**src/rtl/vga_pkg.sv**
```systemverilog
`default_nettype none
// ============================================================================
//  Module      : vga_pkg
//  Description : Default 640x480@60 Hz raster timing and the pixel colour type
//                shared by the VGA scan controller.
//  Revision    : 1.0 - initial release
// ============================================================================
package vga_pkg;

    // Horizontal timing, in pixel clocks
    localparam int DEF_H_ACTIVE = 640;
    localparam int DEF_H_FP     = 16;
    localparam int DEF_H_SYNC   = 96;
    localparam int DEF_H_BP     = 48;

    // Vertical timing, in lines
    localparam int DEF_V_ACTIVE = 480;
    localparam int DEF_V_FP     = 10;
    localparam int DEF_V_SYNC   = 2;
    localparam int DEF_V_BP     = 33;

    localparam int H_TOTAL = DEF_H_ACTIVE + DEF_H_FP + DEF_H_SYNC + DEF_H_BP;
    localparam int V_TOTAL = DEF_V_ACTIVE + DEF_V_FP + DEF_V_SYNC + DEF_V_BP;

    // Sync regions sit after the front porch; end values are inclusive
    localparam int H_SYNC_START = DEF_H_ACTIVE + DEF_H_FP;
    localparam int H_SYNC_END   = H_SYNC_START + DEF_H_SYNC - 1;
    localparam int V_SYNC_START = DEF_V_ACTIVE + DEF_V_FP;
    localparam int V_SYNC_END   = V_SYNC_START + DEF_V_SYNC - 1;

    typedef struct packed {
        logic [7:0] r;
        logic [7:0] g;
        logic [7:0] b;
    } rgb_t;

endpackage : vga_pkg
`default_nettype wire

```
**src/rtl/vga_scan_ctrl_sync_delay.sv**
```systemverilog
`default_nettype none
// ============================================================================
//  Module      : sync_delay
//  Description : WIDTH x DEPTH shift register with synchronous reset value.
//                Also exposes the entry feeding the last stage so a sibling
//                register can be loaded in step with the tail.
//  Revision    : 1.0 - initial release
// ============================================================================
module sync_delay #(
    parameter int               WIDTH   = 1,
    parameter int               DEPTH   = 1,
    parameter logic [WIDTH-1:0] RST_VAL = '0
) (
    input  logic             i_clk,
    input  logic             i_rst,
    input  logic [WIDTH-1:0] i_d,
    output logic [WIDTH-1:0] o_pre,
    output logic [WIDTH-1:0] o_q
);

    logic [DEPTH-1:0][WIDTH-1:0] stage_q;

    // Shift one stage per clock; reset loads every stage with RST_VAL
    always_ff @(posedge i_clk) begin
        if (i_rst) begin
            for (int i = 0; i < DEPTH; i++) begin
                stage_q[i] <= RST_VAL;
            end
        end else begin
            stage_q[0] <= i_d;
            for (int i = 1; i < DEPTH; i++) begin
                stage_q[i] <= stage_q[i-1];
            end
        end
    end

    assign o_q = stage_q[DEPTH-1];

    // With a single stage the tail is fed straight from the input
    generate
        if (DEPTH == 1) begin : g_pre_input
            assign o_pre = i_d;
        end else begin : g_pre_stage
            assign o_pre = stage_q[DEPTH-2];
        end
    endgenerate

endmodule : sync_delay
`default_nettype wire

```
**src/rtl/vga_scan_ctrl.sv**
```systemverilog
`default_nettype none
// ============================================================================
//  Module      : vga_scan_ctrl
//  Description : Raster counters, frame ROM coordinate bus, colour register
//                with blanking, and HSYNC/VSYNC delayed to match the colour.
//  Revision    : 1.0 - initial release
// ============================================================================
module vga_scan_ctrl
    import vga_pkg::*;
#(
    parameter int H_ACTIVE   = DEF_H_ACTIVE,
    parameter int H_FP       = DEF_H_FP,
    parameter int H_SYNC     = DEF_H_SYNC,
    parameter int H_BP       = DEF_H_BP,
    parameter int V_ACTIVE   = DEF_V_ACTIVE,
    parameter int V_FP       = DEF_V_FP,
    parameter int V_SYNC     = DEF_V_SYNC,
    parameter int V_BP       = DEF_V_BP,
    parameter int PIPE_DELAY = 1
) (
    input  logic        i_clk,
    input  logic        i_rst,
    output logic [9:0]  o_x,
    output logic [8:0]  o_y,
    input  logic [23:0] i_rgb,
    output logic [7:0]  o_vga_r,
    output logic [7:0]  o_vga_g,
    output logic [7:0]  o_vga_b,
    output logic        o_hs,
    output logic        o_vs,
    output logic        o_blank_n,
    output logic        o_sync_n,
    output logic        o_frame_start
);

    // Full-width counter thresholds for this instance's timing
    localparam logic [9:0] C_H_ACTIVE = 10'(H_ACTIVE);
    localparam logic [9:0] C_V_ACTIVE = 10'(V_ACTIVE);
    localparam logic [9:0] C_H_LAST   = 10'(H_ACTIVE + H_FP + H_SYNC + H_BP - 1);
    localparam logic [9:0] C_V_LAST   = 10'(V_ACTIVE + V_FP + V_SYNC + V_BP - 1);
    localparam logic [9:0] C_HS_START = 10'(H_ACTIVE + H_FP);
    localparam logic [9:0] C_HS_END   = 10'(H_ACTIVE + H_FP + H_SYNC - 1);
    localparam logic [9:0] C_VS_START = 10'(V_ACTIVE + V_FP);
    localparam logic [9:0] C_VS_END   = 10'(V_ACTIVE + V_FP + V_SYNC - 1);

    logic [9:0] h_cnt_q, h_cnt_d;
    logic [9:0] v_cnt_q, v_cnt_d;
    logic       active;
    logic       hs_raw;
    logic       vs_raw;
    logic [2:0] pipe_pre;
    logic [2:0] pipe_tail;
    rgb_t       rgb_q, rgb_d;

    // Next raster position: h wraps every line, v advances only on h wrap
    always_comb begin
        h_cnt_d = h_cnt_q + 10'd1;
        v_cnt_d = v_cnt_q;
        if (h_cnt_q == C_H_LAST) begin
            h_cnt_d = '0;
            v_cnt_d = (v_cnt_q == C_V_LAST) ? 10'd0 : v_cnt_q + 10'd1;
        end
    end

    // Raster position registers; reset aborts the scan and restarts at (0,0)
    always_ff @(posedge i_clk) begin
        if (i_rst) begin
            h_cnt_q <= '0;
            v_cnt_q <= '0;
        end else begin
            h_cnt_q <= h_cnt_d;
            v_cnt_q <= v_cnt_d;
        end
    end

    // Region decode on the full-width counters
    always_comb begin
        active = (h_cnt_q < C_H_ACTIVE) && (v_cnt_q < C_V_ACTIVE);
        hs_raw = !((h_cnt_q >= C_HS_START) && (h_cnt_q <= C_HS_END));
        vs_raw = !((v_cnt_q >= C_VS_START) && (v_cnt_q <= C_VS_END));
    end

    // Coordinates are parked at 0 outside the visible area to keep the ROM
    // address in range; v_cnt only fits 9 bits while active
    assign o_x = active ? h_cnt_q : 10'd0;
    assign o_y = active ? v_cnt_q[8:0] : 9'd0;

    assign o_frame_start = (h_cnt_q == 10'd0) && (v_cnt_q == 10'd0) && !i_rst;
    assign o_sync_n      = 1'b0;

    sync_delay #(
        .WIDTH   (3),
        .DEPTH   (PIPE_DELAY),
        .RST_VAL (3'b011)
    ) u_pipe (
        .i_clk (i_clk),
        .i_rst (i_rst),
        .i_d   ({active, hs_raw, vs_raw}),
        .o_pre (pipe_pre),
        .o_q   (pipe_tail)
    );

    // Colour is accepted only when the matching delayed active bit is set
    always_comb begin
        rgb_d = pipe_pre[2] ? rgb_t'(i_rgb) : '0;
    end

    // Colour register loads alongside the tail of the sync pipe
    always_ff @(posedge i_clk) begin
        if (i_rst) begin
            rgb_q <= '0;
        end else begin
            rgb_q <= rgb_d;
        end
    end

    assign o_vga_r   = rgb_q.r;
    assign o_vga_g   = rgb_q.g;
    assign o_vga_b   = rgb_q.b;
    assign o_blank_n = pipe_tail[2];
    assign o_hs      = pipe_tail[1];
    assign o_vs      = pipe_tail[0];

endmodule : vga_scan_ctrl
`default_nettype wire

```
**config.mk**
```make
export PLATFORM = ihp-sg13g2
export DESIGN_NAME = vga_scan_ctrl
export DESIGN_NICKNAME = d
export VERILOG_FILES = /design/src/rtl/vga_pkg.sv /design/src/rtl/vga_scan_ctrl_sync_delay.sv /design/src/rtl/vga_scan_ctrl.sv
export SDC_FILE = /design/constraint.sdc
export NUM_CORES = 1
export LEC_CHECK = 0
export BUFFER_PORTS_ARGS = -buffer_cell sg13g2_buf_2
export CAP_MARGIN = 20
export CORE_UTILIZATION = 51
export DETAILED_ROUTE_END_ITERATION = 10
export GPL_ROUTABILITY_DRIVEN = 0
export GPL_TIMING_DRIVEN = 0
export PLACE_DENSITY = 0.81
export SYNTH_ARGS = -nofsm -noshare
export SYNTH_HDL_FRONTEND = slang
export SYNTH_HIERARCHICAL = 1
export SYNTH_SLANG_ARGS = --single-unit
```
**constraint.sdc**
```tcl
create_clock -name i_clk -period 1.75 [get_ports i_clk]
set_input_delay 0.2625 -clock i_clk [delete_from_list [all_inputs] [get_ports i_clk]]
set_output_delay 0.2625 -clock i_clk [all_outputs]
set_load 0.02 [all_outputs]
```
==> Word level (Yosys, flattened, before mapping) <==
Cells that the tools add are included.
{ "totals": {"reg_bits": 47, "inputBits": 26, "out_inout_bits": 48, "word_cells": 32} }
{ "op_classes": {"n_addsub": 2, "magnitude_cmp": 6, "n_eq_ne": 2, "muxes": 3, "bitwise_logic": 1, "n_reduce_logical": 12} }
{ "op_table": {"columns": ["op", "n"], "rows": [
  ["10-bit by 1-bit adder with 10-bit output (second input constant)", 2],
  ["10-bit == test (second input constant)", 2],
  ["10-bit zero test", 2],
  ["10-bit 2-to-1 mux", 2],
  ["10-bit greater-or-equal comparator (second input constant)", 1],
  ["10-bit by 9-bit greater-or-equal comparator with 1-bit output (second input constant)", 1],
  ["10-bit <= comparator (second input constant)", 1],
  ["10-bit by 9-bit <= comparator with 1-bit output (second input constant)", 1],
  ["10-bit < comparator (second input constant)", 1],
  ["10-bit by 9-bit < comparator with 1-bit output (second input constant)", 1],
  ["9-bit 2-to-1 mux", 1],
  ["1-bit logical AND", 5],
  ["2-bit OR reduction", 2],
  ["1-bit zero test", 3],
  ["1-bit NOT", 1]
]} }

==> Depth between registers and ports, before layout <==
Gate-level depths: netlist (run 1).
{ "logic_depth": {"word_depth": 4, "mapped_depth": 8, "ltp_nobuf": 5} }

==> Modules after synthesis <==
Netlist (run 1), hierarchy kept.
{ "modules_own_cells": {"columns": ["mod", "n_inst", "cells_each", "area_per_inst_um2", "seq_area_each_um2"], "rows": [
  ["vga_scan_ctrl", 1, 202, 3697.7, 2155.5],
  ["sync_delay", 1, 10, 203.2, 147.0]
]} }

==> Worst setup path before layout (run 1) <==
OpenSTA, ideal clock, no wires.
{ "synth_timing": {"path_type": "reg2reg", "from": "register h_cnt_q[8]", "to": "register rgb_q, in the netlist o_vga_b[0]", "setup_time_ns": 0.116, "arrival_time_ns": 1.107, "t_required_ns": 1.634, "slack_ns": 0.526, "path_stages_with_launch": 9, "path_buffers": 3, "synth_period_minus_slack_ns": 1.224, "path_cell_list": "dfrbpq_1 > o21ai_1 > inv_1 > nor3_1 > buf_1 > buf_1 > nor2b_1 > buf_1 > and2_1"} }
{ "synth_via": {"elab_chain_len": 4} }
{ "synth_lines": {"columns": ["item", "line_no", "rtl"], "rows": [
  ["start: declaration", "vga_scan_ctrl.sv:46", "logic [9:0] h_cnt_q, h_cnt_d;"],
  ["start signal: assignment", "vga_scan_ctrl.sv:71", "h_cnt_q <= h_cnt_d;"],
  ["10-bit < comparator", "vga_scan_ctrl.sv:78", "active = (h_cnt_q < C_H_ACTIVE) && (v_cnt_q < C_V_ACTIVE);"],
  ["1-bit logical AND", "vga_scan_ctrl.sv:78", null],
  ["net active", "vga_scan_ctrl.sv:48", "logic active;"],
  ["1-bit NOT (no source line)", null, null],
  ["2-bit OR reduction (no source line)", null, null],
  ["end signal: assignment", "vga_scan_ctrl.sv:113", "rgb_q <= rgb_d;"],
  ["end: declaration", "vga_scan_ctrl.sv:53", "rgb_t rgb_q, rgb_d;"]
]} }
The timed path passes the listed nets, and every way through them passes these cells.
A chain may end at the register's enable or synchronous reset.

==> Worst setup path in the final report (run 1) <==
{ "layout_timing": {"from": "register v_cnt_q[5]", "to": "output port o_x[3]"} }
{ "layout_via": {"elab_chain_len": 3} }
{ "layout_lines": {"columns": ["item", "line_no", "rtl"], "rows": [
  ["start: declaration", "vga_scan_ctrl.sv:47", "logic [9:0] v_cnt_q, v_cnt_d;"],
  ["start signal: assignment", "vga_scan_ctrl.sv:72", "v_cnt_q <= v_cnt_d;"],
  ["10-bit by 9-bit < comparator with 1-bit output", "vga_scan_ctrl.sv:78", null],
  ["1-bit logical AND", "vga_scan_ctrl.sv:78", null],
  ["10-bit 2-to-1 mux", "vga_scan_ctrl.sv:85", "assign o_x = active ? h_cnt_q : 10'd0;"],
  ["end: declaration", "vga_scan_ctrl.sv:23", "output logic [9:0] o_x,"]
]} }
No other way between the ends.

==> summary.json, run 1 <==
{
  "numCtsBuffers": {"value": 9},
  "cts_post_setup_buffers_inserted": {"value": 0},
  "grtUsageTotal": {"value": 7.22, "unit": "%"},
  "outcome": {"value": "finished clean"},
  "tap-cell-count": {"value": 0},
  "cts_buffer_depth": {"value": 2},
  "core_area": {"value": 7220, "unit": "sq um"},
  "fin_tns_setup": {"value": 0, "unit": "ns"},
  "max_cap_viol_count": {"value": 0},
  "design.die.area": {"value": 15000, "unit": "sq um"},
  "timing.max_slew.rel_slack": {"value": 90.5, "unit": "%"},
  "grt-ovfl-total": {"value": 0},
  "ys_warn_count": {"value": 4},
  "final_hold_viols": {"value": 0},
  "dr_total_vias": {"value": 1711},
  "worst_ep_arrival_time": {"value": 1.28, "unit": "ns"},
  "synthCells": {"value": 210},
  "worst-slew-pin-transition": {"value": 0.237, "unit": "ns"},
  "clock_sink_count": {"value": 47},
  "hold_path_class": {"value": "input pin to flop"},
  "nets": {"value": 372},
  "crit_type": {"value": "flop to primary output"},
  "final_max_slew_viol_count": {"value": 0},
  "post_synth_instance_area": {"value": 3890, "unit": "sq um"},
  "power_density": {"value": 398, "unit": "nW/um^2"},
  "power.ir.vdd_worst": {"value": 0.00225, "unit": "V"},
  "setup_viol": {"value": 0},
  "number_of_max_fanout_violations_in_the_final_report": {"value": 0},
  "crit_required": {"value": 1.49, "unit": "ns"},
  "dieHeight": {"value": 122, "unit": "um"},
  "layout-drive-gt1-share": {"value": 26.1, "unit": "%"},
  "firstDrtPassIters": {"value": 4},
  "worst_setup_hold_path_clk_slew": {"value": 0.05, "unit": "ns"},
  "dpl.cell_count": {"value": 335},
  "unrepaired_setup_endpoints_after_global_routing": {"value": "no"},
  "final_period_minus_worst_setup_slack": {"value": 1.54, "unit": "ns"},
  "antenna_violating_nets_post_route": {"value": 0},
  "tritoncts_clock_tree": {"value": "built"},
  "number_of_port_buffers": {"value": 72},
  "crit_path_start_kind": {"value": "flop"},
  "grt_max_degree": {"value": 9},
  "crit_fanout": {"value": 8},
  "dp_slack": {"value": 0.285, "unit": "ns"},
  "i_o_pin_cnt": {"value": 74},
  "drt_wl_total": {"value": 7450, "unit": "um"},
  "global_route_wire_length_before_repair": {"value": 11700, "unit": "um"},
  "maxClockFrequency": {"value": 648, "unit": "MHz"},
  "clkLatencyLatePin": {"value": 0.23, "unit": "ns"},
  "setup.worst_path.end_class": {"value": "primary output"},
  "antenna_cells_inserted": {"value": 0},
  "route.detailed.wl_per_inst": {"value": 21.6, "unit": "um"},
  "timing.final.ws_setup": {"value": 0.207, "unit": "ns"},
  "clock_skew": {"value": 0.00791, "unit": "ns"},
  "root_buffer": {"value": "buf_4"},
  "initial_antenna_violation_count": {"value": 0},
  "dp.final_hpwl": {"value": 5970, "unit": "um"},
  "synthesis.area_per_instance": {"value": 18.5, "unit": "sq um"},
  "stdcell_count": {"value": 345},
  "htree_levels": {"value": 3},
  "die_w": {"value": 122, "unit": "um"},
  "period_share": {"value": 88.2, "unit": "%"},
  "cts.hold.buffers_added": {"value": 0},
  "area_growth": {"value": 30.3, "unit": "%"},
  "post_drt_via_cell_ratio": {"value": 4.96},
  "detail_route.iter0.violations": {"value": 93},
  "via_count_of_the_first_global_routing_pass": {"value": 1796},
  "initial_core_util": {"value": 53.8, "unit": "%"},
  "leakage": {"value": 165, "unit": "nW"},
  "post-route-drc-count": {"value": 0},
  "count_of_standard_cell_rows": {"value": 22}
}
==> worst paths after layout <==
path	from	end	slack, ns	cells past startpoint
max	v_cnt_q[5]	o_x[3]	0.21	6
min	i_rgb[14]	o_vga_g[6]	0.18	2
max reg2reg	v_cnt_q[5]	o_vga_b[4]	0.29	8
min reg2reg	v_cnt_q[8]	v_cnt_q[8]	0.36	2
==> worst max-delay path, stage by stage, from the launching register on <==
cell,delay [ns]
dfrbpq_1,0.24
and4_1,0.13
nor3_1,0.14
buf_1,0.13
buf_1,0.18
and2_1,0.13
buf_2,0.10
==> layout make-up <==
cell class	count	area, sq um
flip-flops and latches	47	2300
fillers	335	2160
multi-input cells	140	1370
repair buffers	80	713
tie cells	48	348
plain buffers	13	156
clock buffers	9	131
inverters	7	38.1
clock inverters	1	5.44
==> flip-flops by register name, summed over array words and instances (netlist names) <==
name        flops
h_cnt_q        10
v_cnt_q        10
o_vga_b         8
o_vga_g         8
o_vga_r         8
u_pipe/o_q      3
==> repair_timing <==
action | in CTS | in global routing
gates resized for setup | 0 | 1
hold endpoints to repair | 0 | 0
setup endpoints to repair | 0 | 3
==> power breakdown <==
group          total, mW  internal [mW]  switching, mW
registers           1.49           1.48         0.0105
logic              0.118         0.0521         0.0658
clock network      0.412          0.191          0.221
==> through the flow <==
stage                     hold slack (ns)  total power, mW  cell area [sq um]  util (%)
after floorplan                     0.303             1.56               4210         -
after global placement              0.330             1.62               4870      67.4
after detailed placement            0.347             1.62               4920      68.2
after CTS                           0.167             2.03               5060      70.0
after global routing                0.152             2.08               5060      70.1
final                               0.178             2.02               5060      70.1
==> metal layers <==
layer / GRT usage (%) / vias up / wire length (um) / part of all wire (%)
Metal5: 0 / - / 0 / 0
Metal4: 0 / 0 / 216 / 2.9
Metal3: 11.5 / 43 / 3490 / 47
Metal2: 18.1 / 710 / 3750 / 50
Metal1: - / 958 / - / -
==> layout by cell type, fill, tap and decap left out <==
master and instances:
buf_2 73, and2_1 48, dfrbpq_1 47, tiehi 47, buf_1 14, buf_4 13
nor2_1 13, o21ai_1 11, a21oi_1 10, inv_1 8, nand4_1 8, nand3_1 8
nor3_1 6, nand2_1 5, xor2_1 5, xnor2_1 5, or3_1 5, nor4_1 4
and4_1 3, nand3b_1 3, buf_8 2, nor2b_1 2, or2_1 2, nand2_2 1
and4_2 1, tielo 1
No activity file was read; power rests on OpenSTA's default activity.
==> run 2, diff against run 1 <==
--- a/config.mk
+++ b/config.mk
@@ -7,6 +7,7 @@
 export LEC_CHECK = 0
 export BUFFER_PORTS_ARGS = -buffer_cell sg13g2_buf_2
 export CAP_MARGIN = 20
+export CORE_ASPECT_RATIO = 0.75
 export CORE_UTILIZATION = 51
 export DETAILED_ROUTE_END_ITERATION = 10
 export GPL_ROUTABILITY_DRIVEN = 0
==> run 2 against run 1 <==
- via count shrank 0.99%
- fmax shrank 4.7%
- hold slack improved by 0.0053 ns
- critical path depth grew 1
- register-to-register slack got worse by 0.11 ns
- worst setup slack worse by 0.076 ns
- clock power fell by 2%
- largest cell class unchanged
==> summary.json, run 2 (same netlist as run 1, synthesis figures left out) <==
{
  "post_place_instance_area": {"value": 4920, "unit": "sq um", "change": "unchanged"},
  "crit_path_start_kind": {"value": "flop"},
  "initial_antenna_violation_count": {"value": 0, "change": "unchanged"},
  "crit_type": {"value": "flop to primary output"},
  "worst_setup_hold_path_clk_slew": {"value": 0.04, "unit": "ns", "change": "about the same"},
  "crit_fanout": {"value": 8, "change": "unchanged"},
  "dr_total_vias": {"value": 1694, "change": "-0.99%"},
  "core_area": {"value": 7200, "unit": "sq um", "change": "-0.28%"},
  "unrepaired_setup_endpoints_after_global_routing": {"value": "no"},
  "dp.final_hpwl": {"value": 6080, "unit": "um", "change": "+1.8%"},
  "cts_buffer_depth": {"value": 2, "change": "unchanged"},
  "dieHeight": {"value": 111, "unit": "um", "change": "-9.6%"},
  "global_route_wire_length_before_repair": {"value": 11500, "unit": "um", "change": "-1.5%"},
  "tritoncts_clock_tree": {"value": "built"},
  "crit_required": {"value": 1.49, "unit": "ns", "change": "about the same"},
  "dp_slack": {"value": 0.182, "unit": "ns", "change": "-0.103 ns"},
  "hold_path.startpoint": {"value": "i_rgb[15]"},
  "slowest_delay": {"value": 0.24, "unit": "ns", "change": "about the same"},
  "maxClockFrequency": {"value": 618, "unit": "MHz", "change": "-4.7%"},
  "design.die.area": {"value": 15000, "unit": "sq um", "change": "+0.42%"},
  "setup_viol": {"value": 0, "change": "unchanged"},
  "drt_wl_total": {"value": 7480, "unit": "um", "change": "+0.43%"},
  "finalInstanceArea": {"value": 5060, "unit": "sq um", "change": "unchanged"},
  "post_drt_via_cell_ratio": {"value": 4.91, "change": "-0.99%"},
  "outcome": {"value": "finished clean"},
  "fin_tns_setup": {"value": 0, "unit": "ns", "change": "unchanged"},
  "grt_max_degree": {"value": 9, "change": "unchanged"},
  "r2r_start": {"value": "h_cnt_q[8]"},
  "worst_ep_arrival_time": {"value": 1.36, "unit": "ns", "change": "+0.08 ns"},
  "clock_skew": {"value": 0.00487, "unit": "ns", "change": "-0.00304 ns"},
  "htree_levels": {"value": 3, "change": "unchanged"},
  "cts_post_setup_buffers_inserted": {"value": 0, "change": "unchanged"},
  "clock_sink_count": {"value": 47, "change": "unchanged"},
  "detail_route.iter0.violations": {"value": 87, "change": "-6.5%"},
  "die_w": {"value": 136, "unit": "um", "change": "+11%"},
  "worst-slew-pin-transition": {"value": 0.234, "unit": "ns", "change": "-0.00345 ns"},
  "critPathMostFrequentCell": {"value": "buf_1"},
  "grt-ovfl-total": {"value": 0, "change": "unchanged"},
  "power_density": {"value": 397, "unit": "nW/um^2", "change": "-0.37%"},
  "critical-path-slowest-cell": {"value": "dfrbpq_1"},
  "max_cap_viol_count": {"value": 0, "change": "unchanged"},
  "route.detailed.wl_per_inst": {"value": 21.7, "unit": "um", "change": "+0.43%"},
  "initial_core_util": {"value": 53.9, "unit": "%", "change": "+0.15 points"},
  "numCtsBuffers": {"value": 9, "change": "unchanged"},
  "stdcell_count": {"value": 345, "change": "unchanged"},
  "layout_top_registers": {"value": "h_cnt_q x10, v_cnt_q x10"},
  "nets": {"value": 372, "change": "unchanged"},
  "period_share": {"value": 92.5, "unit": "%", "change": "+4.4 points"},
  "post-route-drc-count": {"value": 0, "change": "unchanged"},
  "number_of_port_buffers": {"value": 72, "change": "unchanged"},
  "firstDrtPassIters": {"value": 4, "change": "unchanged"},
  "i_o_pin_cnt": {"value": 74, "change": "unchanged"},
  "cp-startpoint": {"value": "h_cnt_q[8]"},
  "timing.max_slew.rel_slack": {"value": 90.7, "unit": "%", "change": "+0.14 points"},
  "antenna_cells_inserted": {"value": 0, "change": "unchanged"},
  "count_of_standard_cell_rows": {"value": 19, "change": "-14%"},
  "layout-drive-gt1-share": {"value": 26.1, "unit": "%", "change": "unchanged"},
  "p_total": {"value": 2.01, "unit": "mW", "change": "-0.37%"},
  "setup.worst_path.end_class": {"value": "primary output"},
  "final_common_cell": {"value": "buf_2"},
  "grtUsageTotal": {"value": 6.88, "unit": "%", "change": "-0.34 points"},
  "number_of_max_fanout_violations_in_the_final_report": {"value": 0, "change": "unchanged"},
  "timing.critical_path.cells": {"value": "o21ai_1, inv_1, nor3_1, buf_1, buf_1, and2_1, buf_2"},
  "final_period_minus_worst_setup_slack": {"value": 1.62, "unit": "ns", "change": "+0.0761 ns"},
  "dpl.cell_count": {"value": 335, "change": "unchanged"},
  "leakage": {"value": 163, "unit": "nW", "change": "-1.7%"},
  "clkLatencyLatePin": {"value": 0.22, "unit": "ns", "change": "about the same"},
  "tap-cell-count": {"value": 0, "change": "unchanged"},
  "final_max_slew_viol_count": {"value": 0, "change": "unchanged"},
  "antenna_violating_nets_post_route": {"value": 0, "change": "unchanged"},
  "timing.final.ws_setup": {"value": 0.131, "unit": "ns", "change": "-0.0761 ns"},
  "final_hold_viols": {"value": 0, "change": "unchanged"},
  "most-common-layout-cells": {"value": "buf_2 (73), and2_1 (48), dfrbpq_1 (47), tiehi (47), buf_1 (14)"},
  "hold_path_class": {"value": "input pin to flop"},
  "via_count_of_the_first_global_routing_pass": {"value": 1806, "change": "+0.56%"},
  "root_buffer": {"value": "buf_4"},
  "area_growth": {"value": 30.3, "unit": "%", "change": "unchanged"},
  "power.ir.vdd_worst": {"value": 0.00243, "unit": "V", "change": "+8.1%"}
}
-- run 2: cell counts in the layout (fill, tap and decap cells not counted) --
No cell type changed its count.
-- run 2: final cells by class --
cell class	instances	area, sq um
multi-input cells	140	1370
plain buffers	13	156
tie cells	48	348
clock buffers	9	131
inverters	7	38.1
repair buffers	80	713
clock inverters	1	5.44
flip-flops and latches	47	2300
fillers	344	2140
-- run 2: worst paths after layout --
kind | to | slack [ns] | cells past startpoint
worst max register to register | o_vga_g[5] | 0.18 | 9
worst max-delay path | o_x[2] | 0.13 | 7
worst min register to register | v_cnt_q[8] | 0.35 | 2
worst min-delay path | o_vga_g[7] | 0.18 | 2
-- run 2: metrics by stage --
stage | util [%] | hold slack (ns)
after floorplan | - | 0.303
after global placement | 67.5 | 0.328
after detailed placement | 68.3 | 0.341
after CTS | 70.2 | 0.173
after global routing | 70.3 | 0.163
final | 70.3 | 0.183
-- run 2: layer usage --
metal   wire, um  GRT usage (%)  share of wire (%)
Metal2      4390           18.4                 59
Metal3      2980           9.98                 40
Metal4       114              0                1.5
Metal5         0              0                  0
-- run 2: where the power goes --
part / switching, mW / total (mW) / internal, mW
Combinational: 0.0662 / 0.118 / 0.0521
Clock: 0.214 / 0.404 / 0.191
Sequential: 0.0102 / 1.49 / 1.48
Total: 0.290 / 2.01 / 1.72
-- run 2: critical path, delay by kind of cell, from the launching register on --
kind	cells	cell delay, ns
compound gates	1	0.14
buf+inv	4	0.51
flops	1	0.24
simple gates	2	0.26
-- run 2: repair_timing --
action | CTS | global route
hold buffers | 0 | 0
resized for setup | 0 | 1
setup endpoints to repair | 0 | 8
==> run 3, diff against run 2 <==
--- a/config.mk
+++ b/config.mk
@@ -8,11 +8,12 @@
 export BUFFER_PORTS_ARGS = -buffer_cell sg13g2_buf_2
 export CAP_MARGIN = 20
 export CORE_ASPECT_RATIO = 0.75
-export CORE_UTILIZATION = 51
+export CORE_UTILIZATION = 55
+export CTS_CLUSTER_SIZE = 7
 export DETAILED_ROUTE_END_ITERATION = 10
 export GPL_ROUTABILITY_DRIVEN = 0
 export GPL_TIMING_DRIVEN = 0
-export PLACE_DENSITY = 0.81
+export PLACE_DENSITY = 0.86
 export SYNTH_ARGS = -nofsm -noshare
 export SYNTH_HDL_FRONTEND = slang
 export SYNTH_HIERARCHICAL = 1
==> constraint.sdc (replaced) <==
create_clock -name i_clk -period 1.96 [get_ports i_clk]
set_input_delay 0.294 -clock i_clk [delete_from_list [all_inputs] [get_ports i_clk]]
set_output_delay 0.294 -clock i_clk [all_outputs]
set_load 0.02 [all_outputs]
==> run 3 against run 2 <==
- worst setup slack gained 0.17 ns
- die area shrank 5.2%
- total power shrank 11%
- clock power shrank 11%
- register-to-register slack gained 0.25 ns
- hold slack gained 0.028 ns
- global-route usage grew 0.81 points
- clock skew grew 0.00063 ns
- cell count is the same
- non-clock buffer count is the same
- critical path depth is the same
- design area is essentially flat
==> summary.json, run 3 (same netlist as run 1, synthesis figures left out) <==
{
  "i_o_pin_cnt": {"value": 74, "change": "unchanged"},
  "via_count_of_the_first_global_routing_pass": {"value": 1785, "change": "-1.2%"},
  "final_max_slew_viol_count": {"value": 0, "change": "unchanged"},
  "initial_antenna_violation_count": {"value": 0, "change": "unchanged"},
  "critical-path-slowest-cell": {"value": "dfrbpq_1"},
  "worst-slew-pin-transition": {"value": 0.240, "unit": "ns", "change": "+0.00595 ns"},
  "dieHeight": {"value": 108, "unit": "um", "change": "-2.5%"},
  "grt-ovfl-total": {"value": 0, "change": "unchanged"},
  "final_hold_viols": {"value": 0, "change": "unchanged"},
  "die_w": {"value": 132, "unit": "um", "change": "-2.8%"},
  "max_cap_viol_count": {"value": 0, "change": "unchanged"},
  "detailroute.wirelength.metal4": {"value": 87, "unit": "um", "change": "-24%"},
  "layout-drive-gt1-share": {"value": 25.8, "unit": "%", "change": "-0.29 points"},
  "crit_type": {"value": "flop to primary output"},
  "number_of_max_fanout_violations_in_the_final_report": {"value": 0, "change": "unchanged"},
  "cts.hold.buffers_added": {"value": 0, "change": "unchanged"},
  "tap-cell-count": {"value": 0, "change": "unchanged"},
  "pwr-share-clk": {"value": 20.0, "unit": "%", "change": "about the same"},
  "power.ir.vdd_worst": {"value": 0.00344, "unit": "V", "change": "+42%"},
  "setup.worst_path.end_class": {"value": "primary output"},
  "n_fill_cell": {"value": 282, "change": "-18%"},
  "timing.critical_path.cells": {"value": "o21ai_1, inv_1, nor3_1, buf_1, buf_1, and2_1, buf_2"},
  "grt_max_degree": {"value": 9, "change": "unchanged"},
  "count_of_standard_cell_rows": {"value": 18, "change": "-1"},
  "worst_ep_arrival_time": {"value": 1.36, "unit": "ns", "change": "about the same"},
  "wl_metal2": {"value": 3880, "unit": "um", "change": "-12%"},
  "timing.final.ws_setup": {"value": 0.305, "unit": "ns", "change": "+0.174 ns"},
  "nets": {"value": 372, "change": "unchanged"},
  "firstDrtPassIters": {"value": 4, "change": "unchanged"},
  "clock_sink_count": {"value": 47, "change": "unchanged"},
  "power.internal": {"value": 1.53, "unit": "mW", "change": "-11%"},
  "numCtsBuffers": {"value": 9, "change": "unchanged"},
  "worst_setup_hold_path_clk_slew": {"value": 0.04, "unit": "ns", "change": "about the same"},
  "outcome": {"value": "finished clean"},
  "period_share": {"value": 84.5, "unit": "%"},
  "clock_skew": {"value": 0.00550, "unit": "ns", "change": "+0.000629 ns"},
  "number_of_port_buffers": {"value": 72, "change": "unchanged"},
  "design.die.area": {"value": 14200, "unit": "sq um", "change": "-5.2%"},
  "most-common-layout-cells": {"value": "buf_2 (72), and2_1 (48), dfrbpq_1 (47), tiehi (47), buf_1 (15)"},
  "grtUsageTotal": {"value": 7.69, "unit": "%", "change": "+0.81 points"},
  "drt_wl_total": {"value": 7570, "unit": "um", "change": "+1.1%"},
  "highest-signal-layer": {"value": "Metal4"},
  "setup_viol": {"value": 0, "change": "unchanged"},
  "seq_power_share": {"value": 74.1, "unit": "%", "change": "about the same"},
  "cts_buffer_depth": {"value": 2, "change": "unchanged"},
  "layout.core_utilization": {"value": 77.1, "unit": "%", "change": "+6.8 points"},
  "area_used_by_multi_input_combinational_logic": {"value": 1370, "unit": "sq um", "change": "unchanged"},
  "antenna_violating_nets_post_route": {"value": 0, "change": "unchanged"},
  "swShare": {"value": 14.4, "unit": "%", "change": "-0.079 points"},
  "htree_levels": {"value": 3, "change": "unchanged"},
  "final_period_minus_worst_setup_slack": {"value": 1.66, "unit": "ns"},
  "root_buffer": {"value": "buf_4"},
  "cts_post_setup_buffers_inserted": {"value": 0, "change": "unchanged"},
  "clkLatencyLatePin": {"value": 0.23, "unit": "ns", "change": "about the same"},
  "post-route-drc-count": {"value": 0, "change": "unchanged"},
  "detail_route.iter0.violations": {"value": 71, "change": "-18%"},
  "dr_total_vias": {"value": 1759, "change": "+3.8%"},
  "routed-wl-metal3": {"value": 3600, "unit": "um", "change": "+21%"},
  "fin_tns_setup": {"value": 0, "unit": "ns", "change": "unchanged"},
  "ff_latch_area": {"value": 2300, "unit": "sq um", "change": "unchanged"},
  "timing.max_slew.rel_slack": {"value": 90.4, "unit": "%", "change": "-0.24 points"},
  "cts_resized": {"value": 0, "change": "unchanged"},
  "hold_path_class": {"value": "input pin to flop"},
  "global_route_wire_length_before_repair": {"value": 11700, "unit": "um", "change": "+1.8%"},
  "crit_path_start_kind": {"value": "flop"},
  "net-switching-power": {"value": 0.257, "unit": "mW", "change": "-11%"},
  "core_area": {"value": 6560, "unit": "sq um", "change": "-8.9%"},
  "tritoncts_clock_tree": {"value": "built"},
  "area_growth": {"value": 30.2, "unit": "%", "change": "about the same"},
  "power_density": {"value": 354, "unit": "nW/um^2", "change": "-11%"},
  "combPwrFrac": {"value": 5.9, "unit": "%", "change": "about the same"},
  "crit_fanout": {"value": 8, "change": "unchanged"},
  "unrepaired_setup_endpoints_after_global_routing": {"value": "no"},
  "fin_worst_hold_slack": {"value": 0.211, "unit": "ns", "change": "+0.0284 ns"},
  "route.detailed.wl_per_inst": {"value": 21.9, "unit": "um", "change": "+1.1%"},
  "slowest_delay": {"value": 0.24, "unit": "ns", "change": "about the same"},
  "layout_top_registers": {"value": "h_cnt_q x10, v_cnt_q x10"},
  "antenna_cells_inserted": {"value": 0, "change": "unchanged"},
  "crit_required": {"value": 1.67, "unit": "ns", "change": "+0.18 ns"},
  "initial_core_util": {"value": 59.2, "unit": "%", "change": "+5.3 points"},
  "dp.final_hpwl": {"value": 6030, "unit": "um", "change": "-0.79%"},
  "leakage": {"value": 124, "unit": "nW", "change": "-24%"},
  "dp_slack": {"value": 0.450, "unit": "ns", "change": "+0.268 ns"},
  "maxClockFrequency": {"value": 604, "unit": "MHz"},
  "p_total": {"value": 1.79, "unit": "mW", "change": "-11%"},
  "final_common_cell": {"value": "buf_2"},
  "post_drt_via_cell_ratio": {"value": 5.10, "change": "+3.8%"},
  "critPathMostFrequentCell": {"value": "buf_1"}
}
## run 3: cell types whose count changed in the layout (fill, tap and decap cells not counted)
| cell | change |
|---|---|
| buf_1 | +1 |
| buf_2 | -1 |
## run 3: power groups by stage
stage / logic (mW) / clock network (mW) / registers (mW)
detailed placement: 0.104 / 0 / 1.34
CTS: 0.105 / 0.372 / 1.33
finish: 0.106 / 0.359 / 1.33
floorplan: 0.0400 / 0 / 1.36
global route: 0.116 / 0.409 / 1.33
global placement: 0.101 / 0 / 1.34
## run 3: per-layer routing
metal	global-route usage, %	vias up
Metal5	0	-
Metal1	-	959
Metal2	19.2	772
Metal4	0	0
Metal3	12.6	28
## run 3: through the flow
| stage | instance area (sq um) | std cells |
|---|---|---|
| 3_3_place_gp | 4870 | 327 |
| 5_1_grt | 5060 | 345 |
| 4_1_cts | 5060 | 345 |
| 2_1_floorplan | 4210 | 255 |
| 6_report | 5060 | 345 |
| 3_5_place_dp | 4920 | 335 |
## run 3: final timing paths
check,from,endpoint,slack (ns),cells after the start
worst max-delay path,h_cnt_q[8],o_y[2],0.30,7
worst min-delay path,i_rgb[18],o_vga_r[2],0.21,2
worst max register to register,h_cnt_q[8],o_vga_g[6],0.43,9
worst min register to register,h_cnt_q[0],h_cnt_q[0],0.37,1
## run 3: cell type report
cell class | instances | area share [%]
multi-input combinational | 140 | 27.0
clock buffer | 9 | 2.58
inverter | 7 | 0.753
clock inverter | 1 | 0.108
sequential | 47 | 45.5
buffer | 13 | 3.08
tie | 48 | 6.88
timing repair buffer | 80 | 14.1
## run 3: worst max-delay path: cells and delay by family, from the launching register on
family / cells / cell delay (ns)
buf+inv: 4 / 0.50
flops: 1 / 0.24
simple gates: 2 / 0.23
compound gates: 1 / 0.14
